<file path="config.mk">
export PLATFORM = asap7
export DESIGN_NAME = pcie_rx_tlp_parser_flat
export DESIGN_NICKNAME = d
export VERILOG_FILES = /design/src/rtl/pcie_rx_tlp_parser_if.sv /design/src/rtl/pcie_rx_tlp_parser.sv /design/src/flat_wrapper.sv
export SDC_FILE = /design/constraint.sdc
export NUM_CORES = 1
export LEC_CHECK = 0
export ABC_AREA = 0
export BUFFER_PORTS_ARGS = -buffer_cell BUFx2_ASAP7_75t_R
export CAP_MARGIN = 10
export CORE_MARGIN = 1.2
export CORE_UTILIZATION = 55
export CORNER = BC
export CTS_CLUSTER_SIZE = 28
export DETAILED_ROUTE_END_ITERATION = 16
export PLACE_DENSITY = 0.9
export SETUP_SLACK_MARGIN = 40.0
export SYNTH_ARGS = -nofsm -noshare
export SYNTH_HDL_FRONTEND = slang
export SYNTH_SLANG_ARGS = --single-unit
</file>
<file path="constraint.sdc">
# times in ps, capacitances in fF
create_clock -name clock -period 490 [get_ports clock]
set_input_delay 24.5 -clock clock [delete_from_list [all_inputs] [get_ports clock]]
set_output_delay 24.5 -clock clock [all_outputs]
set_load 1 [all_outputs]
</file>
<file path="src/rtl/pcie_rx_tlp_parser_if.sv">
// Receive stream from the PCIe core into the TLP parser.
// 64-bit beats, DW0 in [31:0] and DW1 in [63:32]; no back-pressure.
interface pcie_rx_tlp_parser_if;
  logic        tvalid;
  logic        tlast;
  logic [63:0] tdata;

  modport master (output tvalid, tlast, tdata);
  modport slave  (input  tvalid, tlast, tdata);
endinterface

</file>
<file path="src/rtl/pcie_rx_tlp_parser.sv">
// PCIe receive TLP parser: decodes MWr32/64, MRd32/64 (1-2 DW) and CplD from
// the core's 64-bit stream, emitting byte-reversed qword payload with a write
// address or completion slot, plus read-request info for the completer.
// Optional feature macro: PCIE_RX_ERR_COUNT_EN (saturating unsupported-TLP count).
module pcie_rx_tlp_parser #(
  parameter int ADDR_WIDTH = 13,
  parameter int IDX_WIDTH  = 6
) (
  input  logic                   clock,
  input  logic                   reset,
  pcie_rx_tlp_parser_if.slave    rx,
  output logic                   write_valid,
  output logic                   write_half,
  output logic                   completion_valid,
  output logic [IDX_WIDTH-1:0]   completion_index,
  output logic [7:0]             completion_tag,
  output logic [63:0]            data,
  output logic [ADDR_WIDTH-1:0]  address,
  output logic                   read_valid,
  output logic                   read_len2,
  output logic [31:0]            rr_rc_dw2,
  output logic                   unsupported,
  output logic [15:0]            err_count
);

  typedef enum logic [1:0] {HDR01, HDR23, PAYLOAD} state_e;
  typedef enum logic [2:0] {K_MWR32, K_MWR64, K_MRD32, K_MRD64, K_CPLD, K_OTHER} kind_e;

  function automatic logic [31:0] bswap(input logic [31:0] d);
    return {d[7:0], d[15:8], d[23:16], d[31:24]};
  endfunction

  function automatic kind_e decode(input logic [6:0] fmt_type);
    case (fmt_type)
      7'h40:   return K_MWR32;
      7'h60:   return K_MWR64;
      7'h00:   return K_MRD32;
      7'h20:   return K_MRD64;
      7'h4A:   return K_CPLD;
      default: return K_OTHER;
    endcase
  endfunction

  state_e                 state_q, state_d;
  logic                   in_valid_q, in_valid_d, in_last_q, in_last_d;
  logic [63:0]            in_data_q, in_data_d;
  kind_e                  kind_q, kind_d;
  logic [9:0]             len_q, len_d;
  logic                   unsup_q, unsup_d;
  logic [15:0]            req_id_q, req_id_d;
  logic [7:0]             tag_q, tag_d, ctag_q, ctag_d;
  logic [IDX_WIDTH-1:0]   bc_idx_q, bc_idx_d, cidx_q, cidx_d;
  logic [31:0]            hold_q, hold_d, flush_dw_q, flush_dw_d;
  logic [ADDR_WIDTH-1:0]  waddr_q, waddr_d;
  logic                   flush_q, flush_d, flush_cpl_q, flush_cpl_d;
  logic                   write_valid_q, write_valid_d, write_half_q, write_half_d;
  logic                   completion_valid_q, completion_valid_d;
  logic [IDX_WIDTH-1:0]   completion_index_q, completion_index_d;
  logic [7:0]             completion_tag_q, completion_tag_d;
  logic [63:0]            data_q, data_d;
  logic [ADDR_WIDTH-1:0]  address_q, address_d;
  logic                   read_valid_q, read_valid_d, read_len2_q, read_len2_d;
  logic [31:0]            rr_rc_dw2_q, rr_rc_dw2_d;
  logic                   unsupported_q, unsupported_d;

  logic                   emit_en, emit_cpl, emit_half;
  logic [63:0]            emit_data;
  logic [ADDR_WIDTH-1:0]  wbase;
  logic [IDX_WIDTH-1:0]   cbase;
  logic [7:0]             tbase;

  // State register
  always_ff @(posedge clock) begin
    // NOTE: sequential state uses non-blocking assignments so every flop samples pre-edge values.
    if (reset) state_q <= HDR01;
    else       state_q <= state_d;
  end

  // Next state: walk header beats, any tlast returns to HDR01; idle cycles hold
  always_comb begin
    state_d = state_q;
    if (in_valid_q) begin
      if (in_last_q) state_d = HDR01;
      else begin
        unique case (state_q)
          HDR01:   state_d = HDR23;
          HDR23:   state_d = PAYLOAD;
          default: state_d = PAYLOAD;
        endcase
      end
    end
  end

  // Output/datapath decode of the registered beat
  always_comb begin
    // NOTE: every variable gets a default before any branch, so no latches are inferred.
    in_valid_d = rx.tvalid;
    in_last_d  = rx.tlast;
    in_data_d  = rx.tdata;
    kind_d = kind_q;  len_d = len_q;  unsup_d = unsup_q;
    req_id_d = req_id_q;  tag_d = tag_q;  bc_idx_d = bc_idx_q;
    hold_d = hold_q;  waddr_d = waddr_q;  cidx_d = cidx_q;  ctag_d = ctag_q;
    flush_d = 1'b0;  flush_cpl_d = flush_cpl_q;  flush_dw_d = flush_dw_q;
    write_valid_d = 1'b0;  write_half_d = 1'b0;  completion_valid_d = 1'b0;
    completion_index_d = completion_index_q;  completion_tag_d = completion_tag_q;
    data_d = data_q;  address_d = address_q;
    read_valid_d = 1'b0;  read_len2_d = read_len2_q;  rr_rc_dw2_d = rr_rc_dw2_q;
    unsupported_d = 1'b0;
    emit_en = 1'b0;  emit_cpl = 1'b0;  emit_half = 1'b0;  emit_data = '0;
    wbase = waddr_q;  cbase = cidx_q;  tbase = ctag_q;

    // Odd 3DW tail left over from the previous TLP's last beat; the beat in
    // flight this cycle can only be a header, which emits nothing.
    if (flush_q) begin
      emit_en   = 1'b1;
      emit_cpl  = flush_cpl_q;
      emit_half = 1'b1;
      emit_data = {32'h0, bswap(flush_dw_q)};
    end

    if (in_valid_q) begin
      unique case (state_q)
        HDR01: begin
          kind_d   = decode(in_data_q[30:24]);
          len_d    = in_data_q[9:0];
          unsup_d  = (kind_d == K_OTHER) ||
                     (((kind_d == K_MRD32) || (kind_d == K_MRD64)) &&
                      (in_data_q[9:0] != 10'd1) && (in_data_q[9:0] != 10'd2));
          req_id_d = in_data_q[63:48];
          tag_d    = in_data_q[47:40];
          bc_idx_d = in_data_q[IDX_WIDTH+34:35];
          if (in_last_q && unsup_d) unsupported_d = 1'b1;
        end
        HDR23: begin
          unique case (kind_q)
            K_MWR32, K_CPLD: begin
              if (kind_q == K_MWR32) begin
                wbase   = in_data_q[ADDR_WIDTH+2:3];
                waddr_d = wbase;
              end else begin
                cbase  = {IDX_WIDTH{1'b0}} - bc_idx_q;
                cidx_d = cbase;
                tbase  = in_data_q[15:8];
                ctag_d = tbase;
              end
              // DW3 is the first payload DW: alone if the TLP ends here, else carried.
              if (in_last_q) begin
                emit_en   = 1'b1;
                emit_cpl  = (kind_q == K_CPLD);
                emit_half = 1'b1;
                emit_data = {32'h0, bswap(in_data_q[63:32])};
              end else begin
                hold_d = in_data_q[63:32];
              end
            end
            K_MWR64: begin
              wbase   = in_data_q[ADDR_WIDTH+34:35];
              waddr_d = wbase;
            end
            K_MRD32, K_MRD64: begin
              if (!unsup_q) begin
                read_valid_d = 1'b1;
                read_len2_d  = (len_q == 10'd2);
                rr_rc_dw2_d  = {req_id_q, tag_q, 1'b0,
                                (kind_q == K_MRD32) ? in_data_q[6:3] : in_data_q[38:35],
                                3'b000};
              end
            end
            default: ;
          endcase
          if (in_last_q && unsup_q) unsupported_d = 1'b1;
        end
        default: begin
          unique case (kind_q)
            K_MWR32, K_CPLD: begin
              emit_en   = 1'b1;
              emit_cpl  = (kind_q == K_CPLD);
              emit_data = {bswap(in_data_q[31:0]), bswap(hold_q)};
              if (in_last_q && len_q[0]) begin
                flush_d     = 1'b1;
                flush_cpl_d = (kind_q == K_CPLD);
                flush_dw_d  = in_data_q[63:32];
              end else begin
                hold_d = in_data_q[63:32];
              end
            end
            K_MWR64: begin
              emit_en = 1'b1;
              if (in_last_q && len_q[0]) begin
                emit_half = 1'b1;
                emit_data = {32'h0, bswap(in_data_q[31:0])};
              end else begin
                emit_data = {bswap(in_data_q[63:32]), bswap(in_data_q[31:0])};
              end
            end
            default: ;
          endcase
          if (in_last_q && unsup_q) unsupported_d = 1'b1;
        end
      endcase
    end

    if (emit_en) begin
      data_d = emit_data;
      if (emit_cpl) begin
        completion_valid_d = 1'b1;
        completion_index_d = cbase;
        completion_tag_d   = tbase;
        cidx_d             = cbase + IDX_WIDTH'(1);
      end else begin
        write_valid_d = 1'b1;
        write_half_d  = emit_half;
        address_d     = wbase;
        waddr_d       = wbase + ADDR_WIDTH'(1);
      end
    end
  end

  // Input beat, per-TLP context and registered outputs
  always_ff @(posedge clock) begin
    if (reset) begin
      in_valid_q <= 1'b0;  in_last_q <= 1'b0;  in_data_q <= '0;
      kind_q <= K_OTHER;  len_q <= '0;  unsup_q <= 1'b0;
      req_id_q <= '0;  tag_q <= '0;  bc_idx_q <= '0;
      hold_q <= '0;  waddr_q <= '0;  cidx_q <= '0;  ctag_q <= '0;
      flush_q <= 1'b0;  flush_cpl_q <= 1'b0;  flush_dw_q <= '0;
      write_valid_q <= 1'b0;  write_half_q <= 1'b0;  completion_valid_q <= 1'b0;
      completion_index_q <= '0;  completion_tag_q <= '0;
      data_q <= '0;  address_q <= '0;
      read_valid_q <= 1'b0;  read_len2_q <= 1'b0;  rr_rc_dw2_q <= '0;
      unsupported_q <= 1'b0;
    end else begin
      in_valid_q <= in_valid_d;  in_last_q <= in_last_d;  in_data_q <= in_data_d;
      kind_q <= kind_d;  len_q <= len_d;  unsup_q <= unsup_d;
      req_id_q <= req_id_d;  tag_q <= tag_d;  bc_idx_q <= bc_idx_d;
      hold_q <= hold_d;  waddr_q <= waddr_d;  cidx_q <= cidx_d;  ctag_q <= ctag_d;
      flush_q <= flush_d;  flush_cpl_q <= flush_cpl_d;  flush_dw_q <= flush_dw_d;
      write_valid_q <= write_valid_d;  write_half_q <= write_half_d;
      completion_valid_q <= completion_valid_d;
      completion_index_q <= completion_index_d;  completion_tag_q <= completion_tag_d;
      data_q <= data_d;  address_q <= address_d;
      read_valid_q <= read_valid_d;  read_len2_q <= read_len2_d;  rr_rc_dw2_q <= rr_rc_dw2_d;
      unsupported_q <= unsupported_d;
    end
  end

  assign write_valid      = write_valid_q;
  assign write_half       = write_half_q;
  assign completion_valid = completion_valid_q;
  assign completion_index = completion_index_q;
  assign completion_tag   = completion_tag_q;
  assign data             = data_q;
  assign address          = address_q;
  assign read_valid       = read_valid_q;
  assign read_len2        = read_len2_q;
  assign rr_rc_dw2        = rr_rc_dw2_q;
  assign unsupported      = unsupported_q;

`ifdef PCIE_RX_ERR_COUNT_EN
  logic [15:0] err_count_q, err_count_d;

  // Saturating count of unsupported TLPs, aligned with the unsupported pulse
  always_comb begin
    err_count_d = err_count_q;
    if (unsupported_d && (err_count_q != 16'hFFFF)) err_count_d = err_count_q + 16'd1;
  end

  // Error counter register
  always_ff @(posedge clock) begin
    if (reset) err_count_q <= '0;
    else       err_count_q <= err_count_d;
  end

  assign err_count = err_count_q;
`else
  assign err_count = 16'd0;
`endif

endmodule

</file>
<file path="src/flat_wrapper.sv">
// flat-port wrapper written by rule: the top's interface ports become plain ports
module pcie_rx_tlp_parser_flat 
#(
  parameter int ADDR_WIDTH = 13,
  parameter int IDX_WIDTH  = 6
)
  (clock, reset, write_valid, write_half, completion_valid, completion_index, completion_tag, data, address, read_valid, read_len2, rr_rc_dw2, unsupported, err_count, rx_tvalid, rx_tlast, rx_tdata);
  pcie_rx_tlp_parser_if rx_i ();
  input  logic clock;
  input  logic reset;
  output logic write_valid;
  output logic write_half;
  output logic completion_valid;
  output logic [IDX_WIDTH-1:0] completion_index;
  output logic [7:0] completion_tag;
  output logic [63:0] data;
  output logic [ADDR_WIDTH-1:0] address;
  output logic read_valid;
  output logic read_len2;
  output logic [31:0] rr_rc_dw2;
  output logic unsupported;
  output logic [15:0] err_count;
  input wire logic [$bits(rx_i.tvalid)-1:0] rx_tvalid;
  input wire logic [$bits(rx_i.tlast)-1:0] rx_tlast;
  input wire logic [$bits(rx_i.tdata)-1:0] rx_tdata;
  assign rx_i.tvalid = rx_tvalid;
  assign rx_i.tlast = rx_tlast;
  assign rx_i.tdata = rx_tdata;
  pcie_rx_tlp_parser #(.ADDR_WIDTH(ADDR_WIDTH), .IDX_WIDTH(IDX_WIDTH)) u_core (.clock(clock), .reset(reset), .rx(rx_i), .write_valid(write_valid), .write_half(write_half), .completion_valid(completion_valid), .completion_index(completion_index), .completion_tag(completion_tag), .data(data), .address(address), .read_valid(read_valid), .read_len2(read_len2), .rr_rc_dw2(rr_rc_dw2), .unsupported(unsupported), .err_count(err_count));
endmodule
</file>
==> run summary, run 1 <==
For the required time at the worst-slack endpoint, the log shows 545 ps. In this run the deepest clock path goes through 3 buffers. The class of the tightest hold or removal check was in -> reg.

CTS H-tree depth: 2. The tools report the element type at the critical path end as a flip-flop. Tracing the worst setup path back leads to its startpoint at u_core.kind_q[0]. Synthesis inferred 329 register bits.

The global routing stage identified its most utilized layer as M2. By area, the combinational part of the netlist is dominated by compound AO/OA/AOI/OAI gates. The congestion estimate from routability-driven global placement came to 0.584. The power density relative to cell area was 8270 nW/um2; the sequential cell area was 95.9 um2.

The run gives 0.251 as the M3 global-route usage. The number of cell rows was 70; the number of DRC markers in iteration 0 was 355. The finished cells cover 243 um2.

The number of filler instances in the final layout is 1,607, and the count of final setup violators is 0. The fraction of synthesized cell area in xor and xnor cells was 0.00787. The share of async-settable or async-resettable flops after synthesis is 0. The number of pins with negative max-slew slack in the final report was 63; the CTS clock-pin slew for the worst setup and hold paths was 14 ps.

STA puts the critical path data arrival time at 422 ps. In the final layout, the multi-input gates occupy 89.0 um2. The hold violation count in the final report was 0; the routed wirelength normalized by instance count was 2.43 um. The tools report the final wirelength as 4930 um. Setup repair after global routing left no endpoint under its margin. For this run, the leading register cell type out of synthesis is DFFHQNx1_ASAP7_75t_R.

The run gives 15,100 as the total number of vias. The startpoint of the tightest hold check path was rx_tdata[59]. 0 antenna diodes ended up in the layout.

The final period utilization works out to 0.748. Along the worst path, the maximum fanout reaches 32. In this run the clock root is driven by a BUFx4_ASAP7_75t_R. After detailed routing, the number of remaining DRC violations is 0.

For the pin with the worst max-slew slack, the measured transition is 366 ps. The critical path in this run is classified as reg -> reg. The post-placement cell count was 1,705. The analysis attributes to cell leakage a power of 158 nW. Using the TritonRoute via totals, the vias-per-cell ratio works out to 7.45. Fraction of the mapped netlist area in adder cells: 0. The summed negative setup slack over all endpoints came out at 0 ps.

The horizontal extent of the die is 21.7 um, and the number of placed I/O pins is 213. The count of cell types in the netlist came out at 43. The pre-antenna-repair detailed-routing pass consisted of 4 iterations. The logs give 0.284 for the M2 routing resource usage after global routing and 362 um2 for the floorplan core area. At the end of the flow, the number of nets in the layout was 1,937. The area fraction in and, or, nand and nor cells after synthesis was 0.178. TritonCTS built the clock tree. The fraction of final layout cells with drive strength greater than 1 was 0.510.

After technology mapping, the gate count stands at 1,478. For this run, the top clock speed supported by timing is 2730 MHz. The number of clock buffers added by TritonCTS is 37. The overall die height is 21.7 um.

Worst voltage drop across the vdd grid: 2600 uV. The post-cts repair resize count was 0; the maximum number of pins on one net before global-route repair was 194. The final reports fail on max-slew violations. Global-route total usage across every layer: 0.124. The final global-route overflow total came out at 0. The sequential cell area fraction in the yosys report is 0.471.

The run finished, with violations left. The run gives 0.0432 as the global routing usage on M4. Number of global-route vias before repair: 14,100. For the area of the mapped netlist, the log shows 204 um2. For the worst-skew pair, the clock arrives at the later sink with an insertion delay of 72 ps.

Max-cap violations in this run came to 0. Element type at the critical path start: a flip-flop. Post-detailed-placement half-perimeter wirelength: 3020 um. The first global-routing pass estimated 7470 um of wire.

Averaged over all synthesized cells, the footprint is 0.138 um2. For the final database, setup skew stands at 5.21 ps. The startpoint identified for the worst register-to-register timing path is u_core.kind_q[0]. The normalized max-slew margin came out at -0.144. The count of placed standard cells in the final layout, fillers left out was 2,032; the post-synthesis compound-gate area fraction was 0.250.

Relative to the synthesized area, the layout overhead comes to 19.1%. The floorplan step defined a die boundary enclosing 469 um2. The tools report the Yosys warning count as 1. The routed design could run at a clock period as short as 366 ps.

Once detail routing completed, the nets flagged for antenna violations numbered 0. The clock net in this run drives a total of 329 sinks. The initial cell density of the core is 0.563, and the placed cell area is 214 um2. During placement, the flow inserted port buffers numbering 192.
-- worst max-delay path: stages (launching register included) --
cell and delay [ps]:
DFFHQNx1_ASAP7_75t_R 86, NAND2x1_ASAP7_75t_R 52, OR4x1_ASAP7_75t_R 98, OA222x2_ASAP7_75t_R 54, OA211x2_ASAP7_75t_R 29, AOI211x1_ASAP7_75t_R 12
-- flip-flops by register name (all words and copies together), names as in the netlist, 2 cells and up --
| signal | cells |
|---|---|
| u_core.tag_q | 8 |
| u_core.completion_tag | 8 |
| u_core.state_q | 2 |
| u_core.address | 13 |
| u_core.req_id_q | 16 |
| u_core.in_data_q | 64 |
| u_core.waddr_q | 13 |
| u_core.completion_index | 6 |
| u_core.flush_dw_q | 32 |
| u_core.ctag_q | 8 |
| u_core.hold_q | 32 |
| u_core.bc_idx_q | 5 |
| u_core.kind_q | 3 |
| u_core.data | 64 |
| u_core.cidx_q | 6 |
| u_core.rr_rc_dw2 | 28 |
| u_core.len_q | 10 |
-- cell usage after synthesis, drive strengths merged, types with 3 or more instances --
library cell  instances  area, um2
OAI21                 4      0.467
NOR2                 31       2.71
AND2                127       11.2
NAND2               173       15.1
AOI211               31       5.42
AO221                 6      0.875
DFFHQN              329       95.9
AOI21                10       1.17
OR3                  11      0.962
OR2                   7      0.612
OR4                   6      0.612
OA222                32       5.60
NAND3                 5      0.802
AO33                  5      0.729
OAI22                32       4.67
OA21                 41       4.18
OR5                   3      0.350
OA211               181       21.1
INV                 199       8.73
AO22                  5      0.700
XNOR2                 4      0.642
AO21                 43       3.83
BUF                 135       10.1
AND4                 11       1.15
AND3                 16       1.53
XOR2                  6      0.962
OA22                 13       1.90
AND5                  7      0.991
-- where the power goes --
| group | switching [mW] | total, mW | internal, mW |
|---|---|---|---|
| Sequential | 0.0271 | 1.06 | 1.03 |
| Combinational | 0.0673 | 0.154 | 0.0871 |
| Clock | 0.356 | 0.792 | 0.436 |
-- cell type report --
class	count	share of cell area
Sequential cell	329	0.395
Multi-Input combinational cell	814	0.367
Timing Repair Buffer	468	0.145
Inverter	199	0.0361
Clock buffer	59	0.0355
Tap cell	140	0.0168
Tie cell	20	0.00360
Clock inverter	3	0.000901
-- repair_timing --
| item | 4_1_cts | 5_1_grt |
|---|---|---|
| setup buffers | 0 | 0 |
| hold endpoints to repair | 66 | 4 |
| hold buffers | 260 | 4 |
-- stage by stage --
stage,hold slack [ps],total power [mW],utilization,setup slack [ps]
floorplan,26.7,1.17,-,246
global placement,36.0,1.19,0.591,140
detailed placement,35.4,1.19,0.591,135
CTS,0.213,2.00,0.668,131
global route,7.58,2.04,0.670,124
finish,11.9,2.01,0.670,124
-- path summary, 6_finish.rpt --
check | endpoint | cells after the start | slack, ps
worst max-delay path | u_core.data[4] | 5 | 124
worst min-delay path | u_core.in_data_q[59] | 6 | 12
worst max register to register | u_core.data[4] | 5 | 124
worst min register to register | u_core.data[60] | 1 | 37
-- per-layer routing --
metal | wire (um) | vias up
M7 | 0 | -
M5 | 170 | 0
M2 | 1720 | 7922
M4 | 674 | 205
M1 | - | 5772
M3 | 2360 | 1243
M6 | 0 | 0
-- cells in the final DEF, fill, tap and decap left out, drive strengths merged --
cell type,n
OR2,7
AOI21,10
OAI22,32
NOR2,31
AO31,1
OR4,6
AO221,6
NAND2,173
AOI211,31
AND3,16
OR3,11
OA222,32
NOR3,2
AO33,5
XOR2,6
AND2,127
NAND3,5
AO22,5
BUF,527
AOI22,1
OA211,181
OAI21,4
OA22,13
XNOR2,4
OA21,41
TIELO,20
OR5,3
DFFHQN,329
AND5,7
AND4,11
AO21,43
INV,202
-- kinds of logic (layout without fill, tap and decap cells) --
| kind of cell | Yosys count | count (layout) |
|---|---|---|
| xor gates and xnor gates | 10 | 10 |
| AOI/OAI and AO/OA | 405 | 405 |
| and+or+nand+nor | 399 | 399 |
| buffers and inverters | 334 | 729 |
| other | 1 | 20 |
| DFF | 329 | 329 |
(Power assumes the default switching activity.)
==> inputs of run 2 (changes only) <==
ABC_AREA = 1   (was 0)
CORE_UTILIZATION = 53   (was 55)
clock period = 290 ps   (was 490 ps; I/O delays follow)
==> run 2 against run 1 <==
The flow now finishes without violations. Combinational power increased by 150%. Utilization decreased by 0.94 points. Count of clock-buffer cells in the layout increased by 7. Non-clock buffer count increased by 120. Clock power increased by 86%. Register-to-register slack got worse by 90 ps. Wire length increased by 20%. Die area increased by 8.4%. Area after synthesis increased by 5.5%. Flip-flop and latch count unchanged. Synthesized cell count increased by 12%. Maximum frequency increased by 43%.
==> run summary, run 2 <==
The tools report the number of buffers between clock root and the deepest sink as 3 (unchanged). The worst register-to-register path begins at u_core.kind_q[1]. The minimum period implied by the final worst setup slack was 257 ps (-110 ps); the overall die height was 22.5 um (+4.1%).

The maximum number of pins on one net before global-route repair came out at 64 (-67%). The worst register-to-register path ends at u_core.data[63]. The leakage power is 175 nW (+11%). The area of the mapped netlist came out at 215 um2 (+5.5%).

The post-detailed-placement half-perimeter wirelength was 3590 um (+19%). The horizontal extent of the die was 22.5 um (+4.1%). After synthesis, the most frequently instantiated cells are DFFHQNx1_ASAP7_75t_R (329), INVx1_ASAP7_75t_R (304), NAND2x1_ASAP7_75t_R (150). Routed wirelength normalized by instance count: 2.53 um (+4.3%). The synthesized design spends more area on one cell type than any other, namely DFFHQNx1_ASAP7_75t_R. The fraction of power consumed by combinational cells was 0.105 (+0.028); the switching power was 860 uW (+91%).

The run gives 76 ps (+4 ps) as the worst-skew pair later-pin latency. Count of final setup violators: 0 (unchanged). The tools report the number of clock sinks as 329 (unchanged).

The layout-stage area growth over the synthesis result was 23.3%. The summed negative setup slack over all endpoints came out at 0 ps (unchanged). The library cell used most frequently in the layout, excluding fill and tap cells, is BUFx2_ASAP7_75t_R.

The CTS H-tree depth is 2 (unchanged). The placer congestion estimate is 0.600 (+2.7%). The number of buffers added on ports was 192 (unchanged); the number of pins with negative max-slew slack in the final report was 0 (-100%).

The hold violation count in the final report is 0 (unchanged), and the transition time at the pin with the least slew margin is 151 ps (-215 ps). The run gives 0.286 (+0.00195) as the M2 routing resource usage after global routing. The run gives 0 (unchanged) as the total DRC errors in the routed layout. The required time at the worst-slack endpoint is 359 ps (-186 ps). The share of async-settable or async-resettable flops after synthesis came out at 0 (unchanged). TritonCTS built the clock tree. The tools report the floorplan core area as 401 um2 (+11%). Remaining number of nets flagged by the antenna check after routing: 0 (unchanged).

The count of cell types in the netlist is 33 (-23%), and the switching part of the total power is 0.236 (+0.0116). For the M3 global-route usage, the log shows 0.274 (+0.0231). In this run the most used layer during global routing was M2.

The tools report the post-placement cell count as 1,913 (+12%). The path with the worst hold slack has its endpoint at u_core.in_data_q[10]. The worst setup path is launched from a flip-flop. The run gives 506 (+43%) as the number of DRC markers in iteration 0.

The run gives 326 ps (-96 ps) as the data arrival time of the critical path. The total number of vias is 17,700 (+17%). The tools report the die area as 508 um2 (+8.4%). The logs give 0.527 (+0.671) for the normalized max-slew margin and 3890 MHz (+43%) for the highest achievable clock rate. Global routing usage on M4: 0.0492 (+0.00597).

The run gives 6 (+2) as the number of search-and-repair iterations in the first detailed-routing pass. Number of global-route vias before repair: 16,200 (+15%). Setup repair after global routing left no endpoint under its margin. The most common cell in the synthesized netlist is DFFHQNx1_ASAP7_75t_R.

For the count of placed standard cells in the final layout, fillers left out, the log shows 2,342 (+15%). The synthesized area divided by synthesized cell count was 0.130 um2 (-5.9%); the net count of the finished layout was 2,233 (+15%). For this run, the leading register cell type out of synthesis is DFFHQNx1_ASAP7_75t_R. In the layout the commonest cells are BUFx2_ASAP7_75t_R (533), DFFHQNx1_ASAP7_75t_R (325), INVx1_ASAP7_75t_R (298). The fraction of final layout cells with drive strength greater than 1 works out to 0.466 (-0.0442).

The worst clock skew came out at 7.14 ps (+1.92 ps). Total internal power: 2.78 mW (+79%). The power density relative to cell area is 13,700 nW/um2 (+66%). The final period utilization works out to 0.886 (+0.138). The number of cells on the worst hold path was 6 (unchanged).

The clock network power share is 0.405 (+0.011), and the via density per instance is 7.57 (+1.6%). The final global-route overflow total was 0 (unchanged). The proportion of power drawn by flip-flops and latches is 0.490 (-0.039). The startpoint identified for the worst hold timing path is rx_tdata[10].

The tools report the master cell of the clock root buffer as BUFx4_ASAP7_75t_R. The tools report the number of cell rows as 74 (+5.7%). The Yosys warning count was 1 (unchanged). The post-synthesis sequential element count came out at 329 (unchanged). The global-route total usage across every layer came out at 0.135 (+0.0102).

For the number of maximum-capacitance constraint violations, the log shows 0 (unchanged). The share of the synthesized area in the top cell type came out at 0.446 (-0.0244). CTS clock-pin slew for the worst setup and hold paths: 13 ps (about the same).

The tools report the initial cell density of the core as 0.536 (-0.0270). Ranked by total cell area, the synthesized netlist is headed by DFFHQNx1_ASAP7_75t_R (45%), INVx1_ASAP7_75t_R (6.2%), NAND2x1_ASAP7_75t_R (6.1%). STA classifies the critical path endpoint as a flip-flop. The tools report the number of CTS-inserted buffers as 37 (unchanged).

The biggest fanout along the worst timing path came out at 32 (unchanged). The launch point of the critical path is u_core.kind_q[1]. The tools report the number of placed I/O pins as 213 (unchanged). The final wirelength came out at 5930 um (+20%). The run gives 1,657 (+12%) as the post-synthesis cell count. The depth of the worst register-to-register path is 8 (+3), and the worst voltage drop across the vdd grid is 4920 uV (+89%). The critical path is of the reg -> reg type. The flow ran to the end, and the final reports show no timing, DRC or antenna violations.

The logs give 8780 um (+17%) for the global-route wire length before repair and 0.446 (-0.0244) for the sequential cell area fraction in the yosys report. The class of the tightest hold or removal check is in -> reg. The worst-case register-to-register setup slack is 33 ps (-90 ps).

For the count of antenna diodes in the layout, the log shows 0 (unchanged).
[run 2: layout make-up]
type,instances,area (um2)
Timing Repair Buffer,588,45.0
Fill cell,1548,136
Multi-Input combinational cell,880,95.2
Tap cell,148,4.32
Sequential cell,329,96.0
Inverter,309,13.7
Tie cell,20,0.875
Clock inverter,2,0.190
Clock buffer,66,9.86
[run 2: worst max path at each step]
stage                                    end  slack, ps
final                        u_core.data[63]         33
after global routing      u_core.waddr_q[11]         32
after CTS                 u_core.waddr_q[11]         39
after detailed placement  u_core.waddr_q[10]          8
after global placement    u_core.waddr_q[10]         18
after floorplan           u_core.waddr_q[10]         44
[run 2: cell families (layout without fill, tap and decap cells)]
kind of cell | after synthesis | count (layout) | synth area share
compound gates | 524 | 524 | 0.280
other cells | 1 | 20 | 0.000203
flops | 329 | 329 | 0.446
buf+inv | 447 | 965 | 0.113
xor+xnor | 6 | 6 | 0.00448
simple gates | 350 | 350 | 0.156
[run 2: timing repair]
action | in CTS | in global routing
hold buffers | 327 | 1
gates resized for setup | 12 | 9
setup buffers | 8 | 24
cloned | 0 | 1
hold endpoints to repair | 97 | 1
pin swaps | 4 | 8
endpoints found under the setup margin | 84 | 54
[run 2: critical path, cell delays in order, from the launching register on]
cell,delay [ps]
DFFHQNx2_ASAP7_75t_R,54
NAND2x2_ASAP7_75t_R,25
BUFx3_ASAP7_75t_R,18
OAI21x1_ASAP7_75t_R,12
AOI21x1_ASAP7_75t_R,27
BUFx10_ASAP7_75t_R,29
NOR2x1_ASAP7_75t_R,16
BUFx6f_ASAP7_75t_R,24
AO32x1_ASAP7_75t_R,29
[run 2: stage by stage]
stage	cell area [um2]	setup WS [ps]	util	power, mW	hold slack [ps]
2_1_floorplan	216	44.1	-	2.06	16.7
3_3_place_gp	227	17.8	0.566	2.10	28.4
3_5_place_dp	227	8.46	0.566	2.10	28.3
4_1_cts	262	38.8	0.654	3.61	0.151
5_1_grt	265	32.5	0.660	3.70	0.188
6_report	265	33.1	0.660	3.64	1.85
[run 2: per-layer routing]
metal	share of wire	routed length [um]
M2	0.31	1860
M5	0.054	321
M7	0	0
M6	0	0
M4	0.15	892
M3	0.48	2860
[run 2: power by group through the flow]
| stage | Sequential, mW | Clock, mW | Combinational [mW] |
|---|---|---|---|
| after global routing | 1.78 | 1.53 | 0.394 |
| after CTS | 1.78 | 1.46 | 0.362 |
| after global placement | 1.83 | 0 | 0.262 |
| after detailed placement | 1.83 | 0 | 0.264 |
| final | 1.78 | 1.47 | 0.384 |
| after floorplan | 1.83 | 0 | 0.230 |
==> inputs of run 3 (changes only) <==
CORE_UTILIZATION = 54   (was 53)
CTS_BUF_LIST = BUFx8_ASAP7_75t_R   (was default)
PLACE_DENSITY = 0.92   (was 0.9)
TNS_END_PERCENT = 5   (was default)
==> run 3 against run 2 <==
Cell count down 2.4%. Critical endpoint is now u_core.waddr_q[11]. Largest cell class unchanged. Sequential power about the same. Power down 2.9%. Largest power group unchanged.
==> run summary, run 3 (same netlist as run 2, synthesis figures left out) <==
The flow ran to the end, and the final reports show no timing, DRC or antenna violations. The number of placed I/O pins came out at 213 (unchanged). The tools report the final global-route overflow total as 0 (unchanged).

The run gives 227 um2 (about the same) as the placed cell area. The tools report the maximum number of pins on one net before global-route repair as 69 (+7.8%). The final wirelength is 5970 um (+0.64%), and the summed negative setup slack over all endpoints is 0 ps (unchanged). For the clock network power share, the log shows 0.391 (-0.014). The worst-skew pair later-pin latency came out at 64 ps (-12 ps). The tools report the leakage power as 174 nW (-0.83%).

CTS clock-pin slew for the worst setup and hold paths: 13 ps (about the same). The required time at the worst-slack endpoint was 338 ps (-21 ps). For the proportion of power drawn by flip-flops and latches, the log shows 0.505 (+0.015). The final cell area excluding filler cells is 261 um2 (-1.6%), and the total number of vias is 17,600 (-0.71%). For the worst clock skew, the log shows 4.97 ps (-2.16 ps).

The final period utilization was 0.892 (+0.00578); the post-placement cell count was 1,914 (+0.052%). For the number of clock sinks, the log shows 329 (unchanged). The tools report the M3 wire length as 2810 um (-1.7%). The worst setup path is launched from a flip-flop. The critical path is of the reg -> reg type. The routed length on M4 was 989 um (+11%). The run gives 0 (unchanged) as the number of maximum-capacitance constraint violations.

The initial cell density of the core was 0.549 (+0.0132). The number of CTS-inserted buffers is 37 (unchanged). Transition time at the pin with the least slew margin: 221 ps (+69.2 ps). The die area was 500 um2 (-1.7%); the routed wirelength normalized by instance count was 2.61 um (+3.1%).

The class of the tightest hold or removal check is in -> reg. For the global routing usage on M4, the log shows 0.0582 (+0.00900). The tools report the highest achievable clock rate as 3870 MHz (-0.65%). The global-route total usage across every layer was 0.133 (-0.00154); the biggest fanout along the worst timing path was 10 (-69%).

For the M3 global-route usage, the log shows 0.263 (-0.0115). The tools report the hold slack as 4.57 ps (+2.72 ps). The horizontal extent of the die works out to 22.4 um (-0.83%).

The logs give 0.286 (about the same) for the M2 routing resource usage after global routing and 73 (-1.4%) for the number of cell rows. The tools report the count of placed standard cells in the final layout, fillers left out as 2,286 (-2.4%). Setup repair after global routing could not meet its margin everywhere.

The root buffer cell chosen for the clock tree is BUFx8_ASAP7_75t_R. The setup slack at placement is 14.9 ps (+6.39 ps), and the number of global-route vias before repair is 15,700 (-2.6%). For the number of DRC markers in iteration 0, the log shows 630 (+25%).

The via density per instance is 7.70 (+1.7%). TritonCTS built the clock tree. The library cells used most frequently in the layout, excluding fill and tap cells, are BUFx2_ASAP7_75t_R (458), DFFHQNx1_ASAP7_75t_R (325), INVx1_ASAP7_75t_R (309). The tools report the global-route wire length before repair as 8560 um (-2.4%). The tools report the M2 routed wirelength after detailed routing as 1860 um (-0.16%). The library cell used most frequently in the layout, excluding fill and tap cells, is BUFx2_ASAP7_75t_R. The layout-stage area growth over the synthesis result came out at 21.4%. The minimum period implied by the final worst setup slack is 259 ps (+1.68 ps). The number of buffers added on ports was 192 (unchanged); the hold violation count in the final report was 0 (unchanged). The run gives 3.54 mW (-2.9%) as the total chip power. Number of pins with negative max-slew slack in the final report: 0 (unchanged). The logs give 2.68 mW (-3.7%) for the total internal power and 0 (unchanged) for the remaining number of nets flagged by the antenna check after routing. The logs give 2 (unchanged) for the CTS H-tree depth and 392 um2 (-2.4%) for the floorplan core area. The count of final setup violators is 0 (unchanged). The worst setup path is captured at a flip-flop. For the count of antenna diodes in the layout, the log shows 0 (unchanged). The number of buffers between clock root and the deepest sink is 3 (unchanged), and the overall die height is 22.4 um (-0.83%).

The fraction of final layout cells with drive strength greater than 1 was 0.448 (-0.0177); the worst-case register-to-register setup slack was 31 ps (-2 ps). Normalized max-slew margin: 0.311 (-0.216). For the fraction of power consumed by combinational cells, the log shows 0.104 (about the same). The total DRC errors in the routed layout is 0 (unchanged), and the net count of the finished layout is 2,182 (-2.3%). The power density relative to cell area came out at 13,600 nW/um2 (-1.4%). Worst voltage drop across the vdd grid: 4970 uV (+1.0%).

The global-route layer with the greatest usage is M2. For the final core area utilization, the log shows 0.666 (+0.00579). Post-detailed-placement half-perimeter wirelength: 3640 um (+1.3%). The placer congestion estimate is 0.604 (+0.68%), and the number of search-and-repair iterations in the first detailed-routing pass is 5 (-1).

For the smallest setup slack after layout, the log shows 31.4 ps (-1.68 ps). The switching part of the total power was 0.243 (+0.00667). The switching power is 858 uW (-0.14%), and the data arrival time of the critical path is 307 ps (-19 ps).
run 3: changes by cell type in the layout (fill, tap and decap cells not counted), moves of 2 or more:
cell	change
BUFx12_ASAP7_75t_R	-2
BUFx2_ASAP7_75t_R	-75
BUFx24_ASAP7_75t_R	-2
BUFx3_ASAP7_75t_R	+7
BUFx4_ASAP7_75t_R	-6
BUFx4f_ASAP7_75t_R	-8
BUFx6f_ASAP7_75t_R	+2
BUFx8_ASAP7_75t_R	+14
INVx1_ASAP7_75t_R	+11
INVx3_ASAP7_75t_R	+3
INVx4_ASAP7_75t_R	+2
run 3: final cells by class:
| type | instances | area (um2) |
|---|---|---|
| fill | 1551 | 131 |
| sequential | 329 | 96.0 |
| multi-input combinational | 880 | 95.3 |
| timing repair buffer | 537 | 41.6 |
| inverter | 309 | 13.7 |
| clock buffer | 47 | 8.22 |
| tap | 146 | 4.26 |
| clock inverter | 18 | 1.02 |
| tie | 20 | 0.875 |
run 3: worst paths after layout:
path / end / cells after the start / start
max: u_core.waddr_q[11] / 11 / u_core.kind_q[1]
min: u_core.cidx_q[5] / 4 / reset
max reg2reg: u_core.waddr_q[11] / 11 / u_core.kind_q[1]
min reg2reg: u_core.len_q[9] / 1 / u_core.len_q[9]
run 3: repair_timing:
action                                  in CTS  in global routing
pin swaps                                    4                 19
hold buffers                               265                  0
setup buffers                               15                 26
endpoints found under the hold margin       78                  0
endpoints found under the setup margin      47                 47
resized for setup                            6                 21
gates cloned                                 0                  1
run 3: layer usage:
layer / vias to the layer above / part of all wire
M1: 6386 / -
M2: 9015 / 0.31
M3: 1895 / 0.47
M4: 305 / 0.17
M5: 2 / 0.053
M6: 0 / 0
M7: - / 0
run 3: power groups by stage:
stage	sequential (mW)	combinational, mW	clock (mW)
after detailed placement	1.84	0.264	0
after CTS	1.78	0.346	1.36
after floorplan	1.83	0.230	0
after global routing	1.78	0.378	1.42
final	1.78	0.369	1.38
after global placement	1.83	0.261	0
run 3: worst max-delay path, stage by stage (launching register included):
cell,delay (ps)
DFFHQNx2_ASAP7_75t_R,54
NAND2x2_ASAP7_75t_R,27
NOR2x2_ASAP7_75t_R,29
NAND2x1_ASAP7_75t_R,16
NAND2x1_ASAP7_75t_R,9
AOI21x1_ASAP7_75t_R,20
INVx1_ASAP7_75t_R,15
NAND2x1_ASAP7_75t_R,16
NOR2x1_ASAP7_75t_R,12
NAND2x1_ASAP7_75t_R,15
OAI21x1_ASAP7_75t_R,11
AOI21x1_ASAP7_75t_R,9
